### config.mk
export PLATFORM = asap7
export DESIGN_NAME = hazard_control_unit
export DESIGN_NICKNAME = d
export VERILOG_FILES = /design/src/rtl/hazard_control_unit.sv
export SDC_FILE = /design/constraint.sdc
export NUM_CORES = 1
export LEC_CHECK = 0
export ABC_AREA = 1
export BUFFER_PORTS_ARGS = -buffer_cell BUFx2_ASAP7_75t_R
export CORE_MARGIN = 1.2
export CORE_UTILIZATION = 40
export CORNER = TC
export CTS_BUF_LIST = BUFx8_ASAP7_75t_R
export DETAILED_ROUTE_END_ITERATION = 10
export PLACE_DENSITY = 0.73
export SLEW_MARGIN = 25
export SYNTH_ARGS = -nofsm -noshare
export SYNTH_HDL_FRONTEND = slang
export SYNTH_SLANG_ARGS = --single-unit
### constraint.sdc
# times in ps, capacitances in fF
create_clock -name clk_i -period 200 [get_ports clk_i]
set_input_delay 20 -clock clk_i [delete_from_list [all_inputs] [get_ports clk_i]]
set_output_delay 20 -clock clk_i [all_outputs]
set_load 1 [all_outputs]
### src/rtl/hazard_control_unit.sv
// hazard_control_unit
// Stall/flush controller for the 5-stage MIPS core. Lives in ID next to the
// forwarding unit and drives the PC, IF/ID and ID/EX register enables.
//
// It handles the hazards that forwarding cannot cover:
//   - load-use: one bubble while the load is still in EX
//   - mult/div busy: mfhi/mflo or a new mult/div is held in ID until the
//     counted latency expires
//   - taken branch resolved in ID: IF/ID is flushed
//
// Optional feature macro: HAZARD_STATS_EN adds a 32-bit stall_count_o
// register counting every stalled cycle. It wraps from 0xFFFFFFFF to 0.
//
// Parameter constraints: MD_LATENCY in 1..15 and 2**CNT_W > MD_LATENCY.

`ifndef R_WIDTH
`define R_WIDTH [4:0]
`endif

module hazard_control_unit #(
  parameter int MD_LATENCY = 4,
  parameter int CNT_W      = 4
) (
  input  logic         clk_i,
  input  logic         rst_i,
  input  logic `R_WIDTH ID_rs_i,
  input  logic `R_WIDTH ID_rt_i,
  input  logic         ID_uses_rt_i,
  input  logic         ID_md_start_i,
  input  logic         ID_reads_hilo_i,
  input  logic         ID_branch_taken_i,
  input  logic `R_WIDTH EX_rd_i,
  input  logic         EX_mem_read_i,
  output logic         pc_write_o,
  output logic         IFID_write_o,
  output logic         IFID_flush_o,
  output logic         IDEX_bubble_o,
  output logic         md_busy_o
`ifdef HAZARD_STATS_EN
  ,
  output logic [31:0]  stall_count_o
`endif
);

  typedef enum logic {IDLE = 1'b0, MD_BUSY = 1'b1} state_t;

  localparam logic [CNT_W-1:0] LAT_LOAD = CNT_W'(MD_LATENCY);
  localparam logic [CNT_W-1:0] CNT_ONE  = CNT_W'(1);

  state_t           state, state_nx;
  logic [CNT_W-1:0] busy_cnt, busy_cnt_nx;
  logic             load_use, md_stall, stall;
  logic             cnt_nz;

  // Hazard detection: purely combinational from ID/EX fields and busy_cnt.
  // A load to r0 never creates a dependency because r0 is hardwired.
  always_comb begin
    cnt_nz   = (busy_cnt != '0);
    load_use = EX_mem_read_i && (EX_rd_i != '0) &&
               ((ID_rs_i == EX_rd_i) || (ID_uses_rt_i && (ID_rt_i == EX_rd_i)));
    md_stall = cnt_nz && (ID_reads_hilo_i || ID_md_start_i);
    stall    = load_use || md_stall;
  end

  // State register: reset aborts any count in flight.
  always_ff @(posedge clk_i) begin
    if (rst_i) begin
      state    <= IDLE;
      busy_cnt <= '0;
    end else begin
      state    <= state_nx;
      busy_cnt <= busy_cnt_nx;
    end
  end

  // Next-state logic: a mult/div is accepted only when not stalled; the count
  // runs down every cycle regardless of stalls and never wraps below zero.
  always_comb begin
    state_nx    = state;
    busy_cnt_nx = busy_cnt;
    case (state)
      IDLE: begin
        if (ID_md_start_i && !stall) begin
          state_nx    = MD_BUSY;
          busy_cnt_nx = LAT_LOAD;
        end
      end
      MD_BUSY: begin
        if (cnt_nz)
          busy_cnt_nx = busy_cnt - CNT_ONE;
        if ((busy_cnt == CNT_ONE) || !cnt_nz)
          state_nx = IDLE;
      end
      default: begin
        state_nx    = IDLE;
        busy_cnt_nx = '0;
      end
    endcase
  end

  // Output logic: zero-latency enables. A stall freezes PC and IF/ID, bubbles
  // ID/EX and suppresses any branch flush; the branch is re-evaluated once the
  // stall clears because IF/ID still holds it.
  always_comb begin
    pc_write_o    = !stall;
    IFID_write_o  = !stall;
    IDEX_bubble_o = stall;
    IFID_flush_o  = !stall && ID_branch_taken_i;
    md_busy_o     = cnt_nz;
  end

`ifdef HAZARD_STATS_EN
  // Stall statistics: one increment per stalled cycle, natural wrap at 2^32.
  always_ff @(posedge clk_i) begin
    if (rst_i)
      stall_count_o <= '0;
    else if (stall)
      stall_count_o <= stall_count_o + 32'd1;
  end
`endif

endmodule

## Yosys cells after proc, flatten, opt, wreduce, memory -nomap -nowiden

Cells that the tools add are included.

- Register bits: 5
- Bits of input ports: 22
- Output and inout port bits: 5
- Word-level logic and storage cells: 30

- $add $sub $neg: 1
- Eq/ne operators: 5
- Muxes and demuxes: 6
- Bitwise gates (word level): 1
- Reductions and logical operators: 15

Operator list:

| kind | number |
|---|---|
| == test 5 bit | 2 |
| two-way mux 4 bit | 2 |
| one-hot mux 4 bit (2 select lines) | 1 |
| logical AND 1 bit | 6 |
| nonzero test 5 bit | 1 |
| == test 4 x 1 -> 1 bit, second input constant | 1 |
| logical OR 1 bit | 4 |
| nonzero test 4 bit | 1 |
| subtractor 4 x 1 -> 4 bit, second input constant | 1 |
| zero test 1 bit | 2 |
| two-way mux 1 bit | 2 |
| inequality test 2 x 1 -> 1 bit, second input constant | 1 |
| inequality test 2 bit, second input constant | 1 |
| one-hot mux 1 bit (2 select lines) | 1 |
| AND reduction 2 bit | 1 |
| NOT 1 bit | 1 |

## Longest topological paths before layout

Gate-level depths: netlist (run 1).

- Depth after elaboration: 9
- Gate-level depth with buffers: 8
- Depth with buffers taken out: 8

## Worst setup path before layout (run 1)

No wires, ideal clock.

- Path kind: reg-to-reg
- Start point: register busy_cnt[1]
- End point: register busy_cnt[0]
- Setup time: 20.6 ps
- Data arrival time: 207.5 ps
- Data required time: 179.4 ps
- Path slack: -28.1 ps
- Stages on the path, launching flop included: 9
- Buffers on the path: 0
- Clock period less this slack: 228.1 ps
- Cell sequence: DFFHQNx1 -> NAND2x2 -> INVx2 -> NAND2x2 -> OA21x2 -> AOI21x1 -> AOI21x1 -> NAND2x1 -> AOI21x1

- Word-level cells in the longest chain between the ends: 7
- Elaborated cells on any way between the ends: 8
- Those cells by class: 2 x eq/ne; 6 x reduce/logical

RTL lines:

| item | line | source |
|---|---|---|
| from (decl) | 51 | `logic [CNT_W-1:0] busy_cnt, busy_cnt_nx;` |
| from (signal assigned) | 72 | `busy_cnt <= busy_cnt_nx;` |
| nonzero test 4 bit | 58 | `cnt_nz = (busy_cnt != '0);` |
| net md_busy_o | 38 | `output logic md_busy_o` |
| logical AND 1 bit | 61 | `md_stall = cnt_nz && (ID_reads_hilo_i \|\| ID_md_start_i);` |
| logical OR 1 bit | 62 | `stall = load_use \|\| md_stall;` |
| zero test 1 bit | n/a |  |
| net IFID_write_o | 35 | `output logic IFID_write_o,` |
| logical AND 1 bit | 83 | `if (ID_md_start_i && !stall) begin` |
| inequality test 2 bit (no source line) | n/a |  |
| AND reduction 2 bit (no source line) | n/a |  |

The timed path passes the listed nets, and every way through them passes these cells.
A chain may end at the register's enable or synchronous reset.

## Final worst setup path (run 1)

- Start point: register busy_cnt[1]
- End point: output IFID_flush_o

- Word-level cells in the longest chain between the ends: 5

RTL lines:

| item | line | source |
|---|---|---|
| nonzero test 4 bit | 58 |  |
| logical AND 1 bit | 61 |  |
| logical OR 1 bit | 62 |  |
| zero test 1 bit | 108 | `IFID_flush_o = !stall && ID_branch_taken_i;` |
| logical AND 1 bit | 108 |  |
| to (decl) | 36 | `output logic IFID_flush_o,` |

Every way passes these cells.

==> results.yml, run 1 <==
hold_path:
  worstHoldPathType: "in -> reg"
cts:
  clk_path_buf_depth: 2
  cts.sink_count: 5
  htreeDepth: 1
  clk_latency_ps: 41
  numCtsBuffers: 3
  clockRootBuffer: "BUFx8"
  cts_tree: "done"
  path_clk_slew_ps: 9
logic_synthesis:
  synth_area_per_cell_um2: 0.1166
  synth_seq_cells: 5
  synthArstFlopShare_pct: 0
  synth_cell_types: 18
  synth.area.top_cells: "DFFHQNx1 (18%), XOR2x2 (18%), AOI21x1 (12%)"
  yosys.area_share.simple_pct: 33.88
  yosysMostFrequentCell: "INVx1"
  yosysTopAreaCell: "DFFHQNx1"
  synth_common_cells: "INVx1 (13), XOR2x2 (9), AOI21x1 (8), NOR2x1 (8)"
  synth_comb_area_leader: "simple AND/OR/NAND/NOR gates"
  synthAdderAreaFrac_pct: 0
  synthXorXnorAreaFrac_pct: 19.93
  syn_area_um2: 8.048
  ys.flop_type: "DFFHQNx1"
  synth_top_area_share_pct: 18.12
  synth_fp_nets: 91
  synthCells: 69
  synth_seq_area_share_pct: 18.12
  synth_compound_area_share_pct: 18.48
  ys_warn_count: 1
detailed_routing:
  postRouteAntennaNets: 0
  drtIter0Drc: 1
  viasPerCell: 4.839
  route.vias.total: 721
  wl_um: 179
  wl_per_cell_um: 1.201
  dr.pass1.iters: 2
  drcViolationCount: 0
place:
  place_area_um2: 11.87
  dp.cells: 138
  dpl.hpwl_um: 154.5
  place_congestion: 0.4852
  dp_slack_ps: -20.38
  portBuffers: 26
finish:
  final_area_um2: 13.15
  drive_above_1_share_pct: 60.68
  area_growth_pct: 63.41
  stdcell_count: 149
  n_antenna_cell: 0
  utilization_pct: 68.75
  nets: 140
grt:
  grt_first_pass_wirelength_um: 310
  grt_max_degree: 6
  grt_overflow: 0
  first_global_vias: 757
  track_usage_pct: 5.082
power_and_ir_drop:
  pwr_density_cell_nw_per_um2: 14960
  p_leak_uw: 0.01176
  peakVddDrop_mv: 6.815
critical_path:
  start_kind: "flip-flop"
  worstPathArrival_ps: 231
  critPathCaptureType: "output pin"
  required_ps: 180
  critPathMaxFanout: 5
  setup.worst_path.class: "reg -> out"
sta:
  min_period_ps: 250.5
  fin_crit_sh_pct: 125.3
  fin_tns_setup_ps: -239.7
  setup_viol: 8
  fin_ws_ps: -50.53
  slew_viol_final: 0
  clock_skew_ps: 0.5517
  tightest_slew_ps: 40.90
  timing.fmax_ghz: 3.992
  final_hold_viol_count: 0
  rsz0062_at_grt: "true"
  relSlewSlack_pct: 87.22
floorplanning:
  initial_core_util_pct: 42.07
  die_h_um: 6.885
  io_pins: 27
  die_w_um: 6.885
  core_area_um2: 19.13
  placementRows: 16
  dieArea_um2: 47.40
run_status:
  status: "complete, but fails checks"
  violations: "setup timing"
job:
  maxCapViolations: 0
path summary, 6_finish.rpt:
path	startpoint	end	slack, ps	cells after the start
min	rst_i	busy_cnt[1]$_SDFFE_PP0P_	10	3
min reg2reg	busy_cnt[2]$_SDFFE_PP0P_	busy_cnt[2]$_SDFFE_PP0P_	68	2
max	busy_cnt[1]$_SDFFE_PP0P_	IFID_flush_o	-51	7
max reg2reg	busy_cnt[1]$_SDFFE_PP0P_	busy_cnt[0]$_SDFFE_PP0P_	-30	9
stage by stage:
step / hold slack (ps) / power [uW]
final: 10.34 / 196.7
after global routing: 11.67 / 204.5
after CTS: 9.723 / 192.9
after detailed placement: 38.29 / 118.0
after global placement: 36.52 / 117.1
after floorplan: 14.71 / 88.02
critical path, stage by stage, from the launching register on:
cell	delay, ps
DFFHQNx1	62
NAND2x2	19
INVx2	11
NAND2x2	11
OA21x2	25
AOI21x1	16
AND2x2	26
BUFx3	17
cell usage in the layout, fill, tap and decap left out, types with 3 or more instances in the layout:
cell type  count
BUFx2         24
BUFx3         21
INVx1         13
XOR2x2         9
NOR2x1         8
AOI21x1        8
NAND2x1        5
DFFHQNx1       5
AND2x2         4
BUFx8          3
final cells by class:
cell class                 instances  area (um2)
inverter                          14      0.6415
tap                               32      0.9331
timing repair buffer              46       3.732
clock buffer                       3      0.5249
multi-input combinational         48       5.817
sequential                         5       1.458
clock inverter                     1     0.04374
fill                             115       5.978
flip-flops by register name, indices dropped and copies added, names as in the netlist:
signal    flops
busy_cnt      4
state         1
power breakdown:
| group | switching, uW | leakage, uW | internal [uW] | total, uW |
|---|---|---|---|---|
| Combinational | 41.3 | 0.00990 | 52.2 | 93.5 |
| Sequential | 2.33 | 0.00111 | 34.6 | 36.9 |
| Clock | 14.9 | 0.000742 | 51.3 | 66.2 |
logic make-up after synthesis:
group	count (synthesis)
flops	5
simple gates	25
xor+xnor	10
compound gates	13
buf+inv	16
timing repair:
item | in CTS | in global routing
setup buffers | 4 | 4
pin swaps | 6 | 6
hold endpoints to repair | 2 | 0
gates resized for setup | 3 | 2
endpoints found under the setup margin | 6 | 8
hold buffers | 1 | 0
metal layers:
layer / GRT usage, % / wire (um)
M3: 9.001 / 81
M4: 3.942 / 20
M2: 8.887 / 60
M7: 0 / 0
M6: 0 / 0
M5: 3.518 / 17
Note: power is estimated with default switching activity, not from simulation.
==> inputs of run 2 (changes only) <==
--- a/config.mk
+++ b/config.mk
@@ -5,14 +5,13 @@
 export SDC_FILE = /design/constraint.sdc
 export NUM_CORES = 1
 export LEC_CHECK = 0
-export ABC_AREA = 1
 export BUFFER_PORTS_ARGS = -buffer_cell BUFx2_ASAP7_75t_R
 export CORE_MARGIN = 1.2
 export CORE_UTILIZATION = 40
 export CORNER = TC
 export CTS_BUF_LIST = BUFx8_ASAP7_75t_R
 export DETAILED_ROUTE_END_ITERATION = 10
-export PLACE_DENSITY = 0.73
+export PLACE_DENSITY = 0.75
 export SLEW_MARGIN = 25
 export SYNTH_ARGS = -nofsm -noshare
 export SYNTH_HDL_FRONTEND = slang
==> constraint.sdc (replaced) <==
# times in ps, capacitances in fF
create_clock -name clk_i -period 200 [get_ports clk_i]
set_input_delay 20 -clock clk_i [delete_from_list [all_inputs] [get_ports clk_i]]
set_output_delay 20 -clock clk_i [all_outputs]
set_load 5 [all_outputs]
==> run 2 against run 1 <==
Against the previous run:
- the flow still finishes with violations (setup timing)
- largest power group unchanged
- wire length fell by 18%
- sequential share of layout area rose by 2.2 points
- critical path type unchanged
- sequential power increased by 2%
- cell count fell by 19%
- critical endpoint unchanged
==> results.yml, run 2 <==
detailed_routing:
  route.m4.wl_um: 12
  dr_wl_m3_um: 64
  m2Wirelength_um: 53
  wl_per_cell_um: 1.225
  viasPerCell: 5.067
  drtIter0Drc: 7
  route.vias.total: 608
  drcViolationCount: 0
  wl_um: 147
  postRouteAntennaNets: 0
  dr.pass1.iters: 3
critical_path:
  critPathCaptureType: "output pin"
  cp-startpoint: "busy_cnt[3]$_SDFFE_PP0P_"
  r2r-start: "busy_cnt[3]$_SDFFE_PP0P_"
  cp-endpoint: "IFID_flush_o"
  setup.worst_path.class: "reg -> out"
  rr_endpoint: "busy_cnt[0]$_SDFFE_PP0P_"
  critPathMaxFanout: 4
  worstPathArrival_ps: 226
  start_kind: "flip-flop"
  reg2reg_slack_ps: -15
  critPathMaxStageDelay_ps: 54
  reg2reg_depth: 6
  crit_chain: "AND4x2 -> INVx2 -> OAI21x1 -> OA21x2 -> AND2x4 -> BUFx6f"
  cp_slowest_cell: "DFFHQNx1"
  required_ps: 180
finish:
  stdcell_count: 120
  nets: 115
  final_area_um2: 10.96
  largest_reg_flops: 4
  layout_commonest_cell: "BUFx2"
  drive_above_1_share_pct: 66.30
  register_area_um2: 1.458
  nFillCells: 102
  area_growth_pct: 62.41
  n_antenna_cell: 0
  multi_input_area_um2: 5.001
  utilization_pct: 71.62
  reg_top3: "busy_cnt: 4 flops, state: 1 flops"
  mostFrequentLayoutCells: "BUFx2 (24), XOR2x2 (7), INVx1 (7), BUFx3 (7)"
  regMostFlops: "busy_cnt"
floorplanning:
  placementRows: 14
  core_area_um2: 15.31
  initial_core_util_pct: 44.10
  dieArea_um2: 42.35
  die_w_um: 6.508
  io_pins: 27
  die_h_um: 6.508
sta:
  fin_crit_sh_pct: 122.8
  timing.fmax_ghz: 4.073
  holdWs_ps: 13.97
  rsz0062_at_grt: "true"
  final_hold_viol_count: 0
  tightest_slew_ps: 28.07
  min_period_ps: 245.5
  clock_skew_ps: 0.5270
  fin_tns_setup_ps: -209.8
  setup_viol: 8
  relSlewSlack_pct: 91.23
  slew_viol_final: 0
  fin_ws_ps: -45.52
cts:
  htreeDepth: 1
  numCtsBuffers: 3
  clk_latency_ps: 41
  cts_tree: "done"
  clk_path_buf_depth: 2
  cts.sink_count: 5
  path_clk_slew_ps: 9
  clockRootBuffer: "BUFx8"
power_and_ir_drop:
  p_leak_uw: 0.009811
  pwr-share-clk_pct: 31.7
  pwr_density_cell_nw_per_um2: 18640
  intPower_uw: 141.6
  peakVddDrop_mv: 6.178
  seq_power_share_pct: 18.4
  combPwrFrac_pct: 49.9
  switching_share_pct: 30.70
  p_sw_uw: 62.73
run_status:
  status: "complete, but fails checks"
  violations: "setup timing"
grt:
  first_global_vias: 666
  grt_max_degree: 7
  grt_overflow: 0
  grt_first_pass_wirelength_um: 252
  track_usage_pct: 4.722
logic_synthesis:
  synthCells: 55
  synth_cell_types: 24
  synth_fp_nets: 77
  yosysTopAreaCell: "DFFHQNx1"
  synthArstFlopShare_pct: 0
  synth_area_per_cell_um2: 0.1227
  synth_seq_area_share_pct: 21.60
  synth_common_cells: "INVx1 (7), XOR2x2 (7), DFFHQNx1 (5), OA21x2 (5)"
  synth_top_area_share_pct: 21.60
  synth.area.top_cells: "DFFHQNx1 (22%), XOR2x2 (17%), OA21x2 (7.6%)"
  ys_warn_count: 1
  ys.flop_type: "DFFHQNx1"
  synth_seq_cells: 5
  syn_area_um2: 6.751
place:
  place_area_um2: 10.05
  place_congestion: 0.4895
  portBuffers: 26
  dp.cells: 114
  dpl.hpwl_um: 136.9
hold_path:
  worstHoldPathType: "in -> reg"
job:
  maxCapViolations: 0
## run 2: worst max-delay path: cells and delay by family (launching register included)
kind / cells / cell delay, ps
AO/OA/AOI/OAI: 2 / 37
buffers and inverters: 2 / 29
flip-flops: 1 / 54
AND/OR/NAND/NOR: 2 / 63
## run 2: timing repair
action / in CTS / in global routing
hold buffers: 1 / 0
resized for setup: 8 / 1
hold endpoints to repair: 1 / 0
setup endpoints to repair: 8 / 8
setup buffers: 1 / 0
pin swaps: 5 / 2
## run 2: per-stage QoR
step                      power, uW  setup WS, ps
after global routing          212.3        -53.24
final                         204.4        -45.52
after global placement        129.7        -30.18
after floorplan               104.1        -30.81
after CTS                     204.6        -47.84
after detailed placement      130.1        -31.52
## run 2: layout make-up
type | instances | area share [%]
clock buffers | 3 | 4.787
clock inverters | 1 | 0.3989
inverters | 7 | 2.926
multi-input cells | 42 | 45.61
flip-flops and latches | 5 | 13.30
well taps | 28 | 7.447
repair buffers | 34 | 25.53
## run 2: cell families (layout without fill, tap and decap cells)
group / after synthesis / in the layout / synth area share [%]
buffers and inverters: 8 / 45 / 5.616
DFF: 5 / 5 / 21.60
and+or+nand+nor: 19 / 19 / 26.57
AOI/OAI and AO/OA: 13 / 13 / 22.03
xor gates and xnor gates: 10 / 10 / 24.19
## run 2: layer usage
layer / up-vias / share of wire (%) / global-route usage, %
M1: 262 / - / -
M6: 0 / 0 / 0
M7: - / 0 / 0
M3: 33 / 44 / 8.517
M5: 0 / 12 / 3.077
M2: 296 / 36 / 8.842
M4: 17 / 8.2 / 2.997
## run 2: how the worst min path moves through the flow
stage / slack [ps] / end / depth (start not counted) / from
floorplan: 15 / busy_cnt[0]$_SDFFE_PP0P_ / 1 / rst_i
finish: 14 / busy_cnt[0]$_SDFFE_PP0P_ / 3 / rst_i
global placement: 41 / busy_cnt[0]$_SDFFE_PP0P_ / 2 / rst_i
CTS: 14 / busy_cnt[0]$_SDFFE_PP0P_ / 3 / rst_i
global route: 15 / busy_cnt[0]$_SDFFE_PP0P_ / 3 / rst_i
detailed placement: 42 / busy_cnt[0]$_SDFFE_PP0P_ / 2 / rst_i
## run 2: power groups by stage
stage	combinational [uW]	sequential, uW	clock [uW]
2_1_floorplan	63.3	40.9	0
3_3_place_gp	91.4	38.2	0
3_5_place_dp	91.9	38.3	0
4_1_cts	102	37.6	65.1
5_1_grt	107	37.8	67.6
6_report	102	37.5	64.8
==> inputs of run 3 (changes only) <==
--- a/config.mk
+++ b/config.mk
@@ -9,8 +9,9 @@
 export CORE_MARGIN = 1.2
 export CORE_UTILIZATION = 40
 export CORNER = TC
-export CTS_BUF_LIST = BUFx8_ASAP7_75t_R
+export CTS_BUF_LIST = BUFx16f_ASAP7_75t_R
 export DETAILED_ROUTE_END_ITERATION = 10
+export HOLD_SLACK_MARGIN = 2.0
 export PLACE_DENSITY = 0.75
 export SLEW_MARGIN = 25
 export SYNTH_ARGS = -nofsm -noshare
==> run 3 against run 2 <==
Against the previous run:
- the flow still finishes with violations (setup timing)
- utilization is 2.4 points higher
- global-route usage is 0.26 points higher
- clock power is 93% higher
- sequential share of layout area is 0.43 points lower
- hold slack worse by 7.8 ps
- critical path type unchanged
- largest cell class unchanged
==> results.yml, run 3 (synthesis results as in run 2) <==
finish:
  layout_commonest_cell: "BUFx2"
  area_growth_pct: 67.81
  regMostFlops: "busy_cnt"
  drive_above_1_share_pct: 65.93
  reg_top3: "busy_cnt: 4 flops, state: 1 flops"
  final_area_um2: 11.33
  n_antenna_cell: 0
  mostFrequentLayoutCells: "BUFx2 (23), XOR2x2 (7), INVx1 (7), BUFx3 (7)"
  utilization_pct: 74.00
  largest_reg_flops: 4
  nets: 114
power_and_ir_drop:
  pwr-share-clk_pct: 47.1
  p_leak_uw: 0.01056
  switching_share_pct: 26.75
  intPower_uw: 194.3
  peakVddDrop_mv: 9.915
  totalPowerFinal_uw: 265.3
  pwr_density_cell_nw_per_um2: 23420
  seq_power_share_pct: 14.3
  combPwrFrac_pct: 38.6
  p_sw_uw: 70.96
cts:
  cts.sink_count: 5
  clk_latency_ps: 34
  numCtsBuffers: 3
  path_clk_slew_ps: 7
  cts_tree: "done"
  clk_path_buf_depth: 2
  clockRootBuffer: "BUFx16f"
  htreeDepth: 1
critical_path:
  crit_chain: "AND4x2 -> INVx2 -> OAI21x1 -> OA21x2 -> AND2x4 -> BUFx6f"
  worstPathArrival_ps: 221
  critPathMaxStageDelay_ps: 56
  crit_family: "simple AND/OR/NAND/NOR gates"
  critPathMaxFanout: 4
  setup.worst_path.class: "reg -> out"
  cp_slowest_cell: "DFFHQNx1"
  critPathCaptureType: "output pin"
  required_ps: 180
  start_kind: "flip-flop"
  crit_buf_inv: 2
place:
  place_area_um2: 10.05
  place_congestion: 0.4895
  dpl.hpwl_um: 136.9
  portBuffers: 26
hold_path:
  worstHoldPathType: "in -> reg"
detailed_routing:
  route.vias.total: 646
  wl_per_cell_um: 1.353
  drcViolationCount: 0
  wl_um: 161
  viasPerCell: 5.429
  dr.pass1.iters: 2
  postRouteAntennaNets: 0
  drtIter0Drc: 1
grt:
  grt_max_degree: 7
  first_global_vias: 660
  track_usage_pct: 4.984
  grt_first_pass_wirelength_um: 259
  grt_overflow: 0
floorplanning:
  die_h_um: 6.508
  dieArea_um2: 42.35
  io_pins: 27
  core_area_um2: 15.31
  die_w_um: 6.508
  initial_core_util_pct: 44.10
  placementRows: 14
run_status:
  violations: "setup timing"
  status: "complete, but fails checks"
sta:
  min_period_ps: 241.2
  clock_skew_ps: 0.8887
  fin_tns_setup_ps: -202.0
  fin_ws_ps: -41.22
  tightest_slew_ps: 30.53
  final_hold_viol_count: 0
  fin_crit_sh_pct: 120.6
  rsz0062_at_grt: "true"
  holdWs_ps: 6.210
  slew_viol_final: 0
  setup_viol: 8
  relSlewSlack_pct: 90.46
  timing.fmax_ghz: 4.146
job:
  maxCapViolations: 0
run 3: cell count changes in the layout (fill, tap and decap cells not counted), sizes merged:
cell and change:
BUF -1
run 3: path summary, 6_finish.rpt:
| path | cells after the start | start | end | slack, ps |
|---|---|---|---|---|
| max reg2reg | 6 | busy_cnt[3]$_SDFFE_PP0P_ | busy_cnt[0]$_SDFFE_PP0P_ | -20 |
| min | 2 | rst_i | busy_cnt[0]$_SDFFE_PP0P_ | 6 |
| max | 6 | busy_cnt[3]$_SDFFE_PP0P_ | IFID_flush_o | -41 |
| min reg2reg | 3 | busy_cnt[3]$_SDFFE_PP0P_ | busy_cnt[3]$_SDFFE_PP0P_ | 84 |
run 3: per-layer routing:
layer  wire, um  share of wire [%]  vias to the layer above  track usage, %
M7            0                  0                        -               0
M6            0                  0                        0               0
M5           17                 11                        0           3.282
M4           14                8.7                       19           3.497
M3           75                 47                       42           8.973
M2           54                 34                      325           9.027
M1            -                  -                      260               -
run 3: power groups by stage:
stage	registers, uW	clock network (uW)	logic, uW
3_3_place_gp	38.2	0	91.4
5_1_grt	38.2	128	107
6_report	37.9	125	102
2_1_floorplan	40.9	0	63.3
4_1_cts	37.8	126	99.5
3_5_place_dp	38.3	0	91.9
run 3: cell type report:
class,instances,area [um2]
multi-input combinational,42,5.001
fill,95,3.980
timing repair buffer,33,2.726
sequential,5,1.458
clock buffer,3,0.9623
tap,28,0.8165
inverter,7,0.3208
clock inverter,1,0.04374
run 3: per-stage QoR:
stage	setup WS [ps]	std cells
after detailed placement	-31.52	114
after floorplan	-30.81	55
after global routing	-47.21	119
after CTS	-39.60	119
after global placement	-30.18	114
final	-41.22	119
run 3: what timing repair did:
action	in CTS	in global routing
endpoints found under the setup margin	7	8
resized for setup	6	3
hold buffers	0	0
pin swaps	5	2
setup buffers	1	0
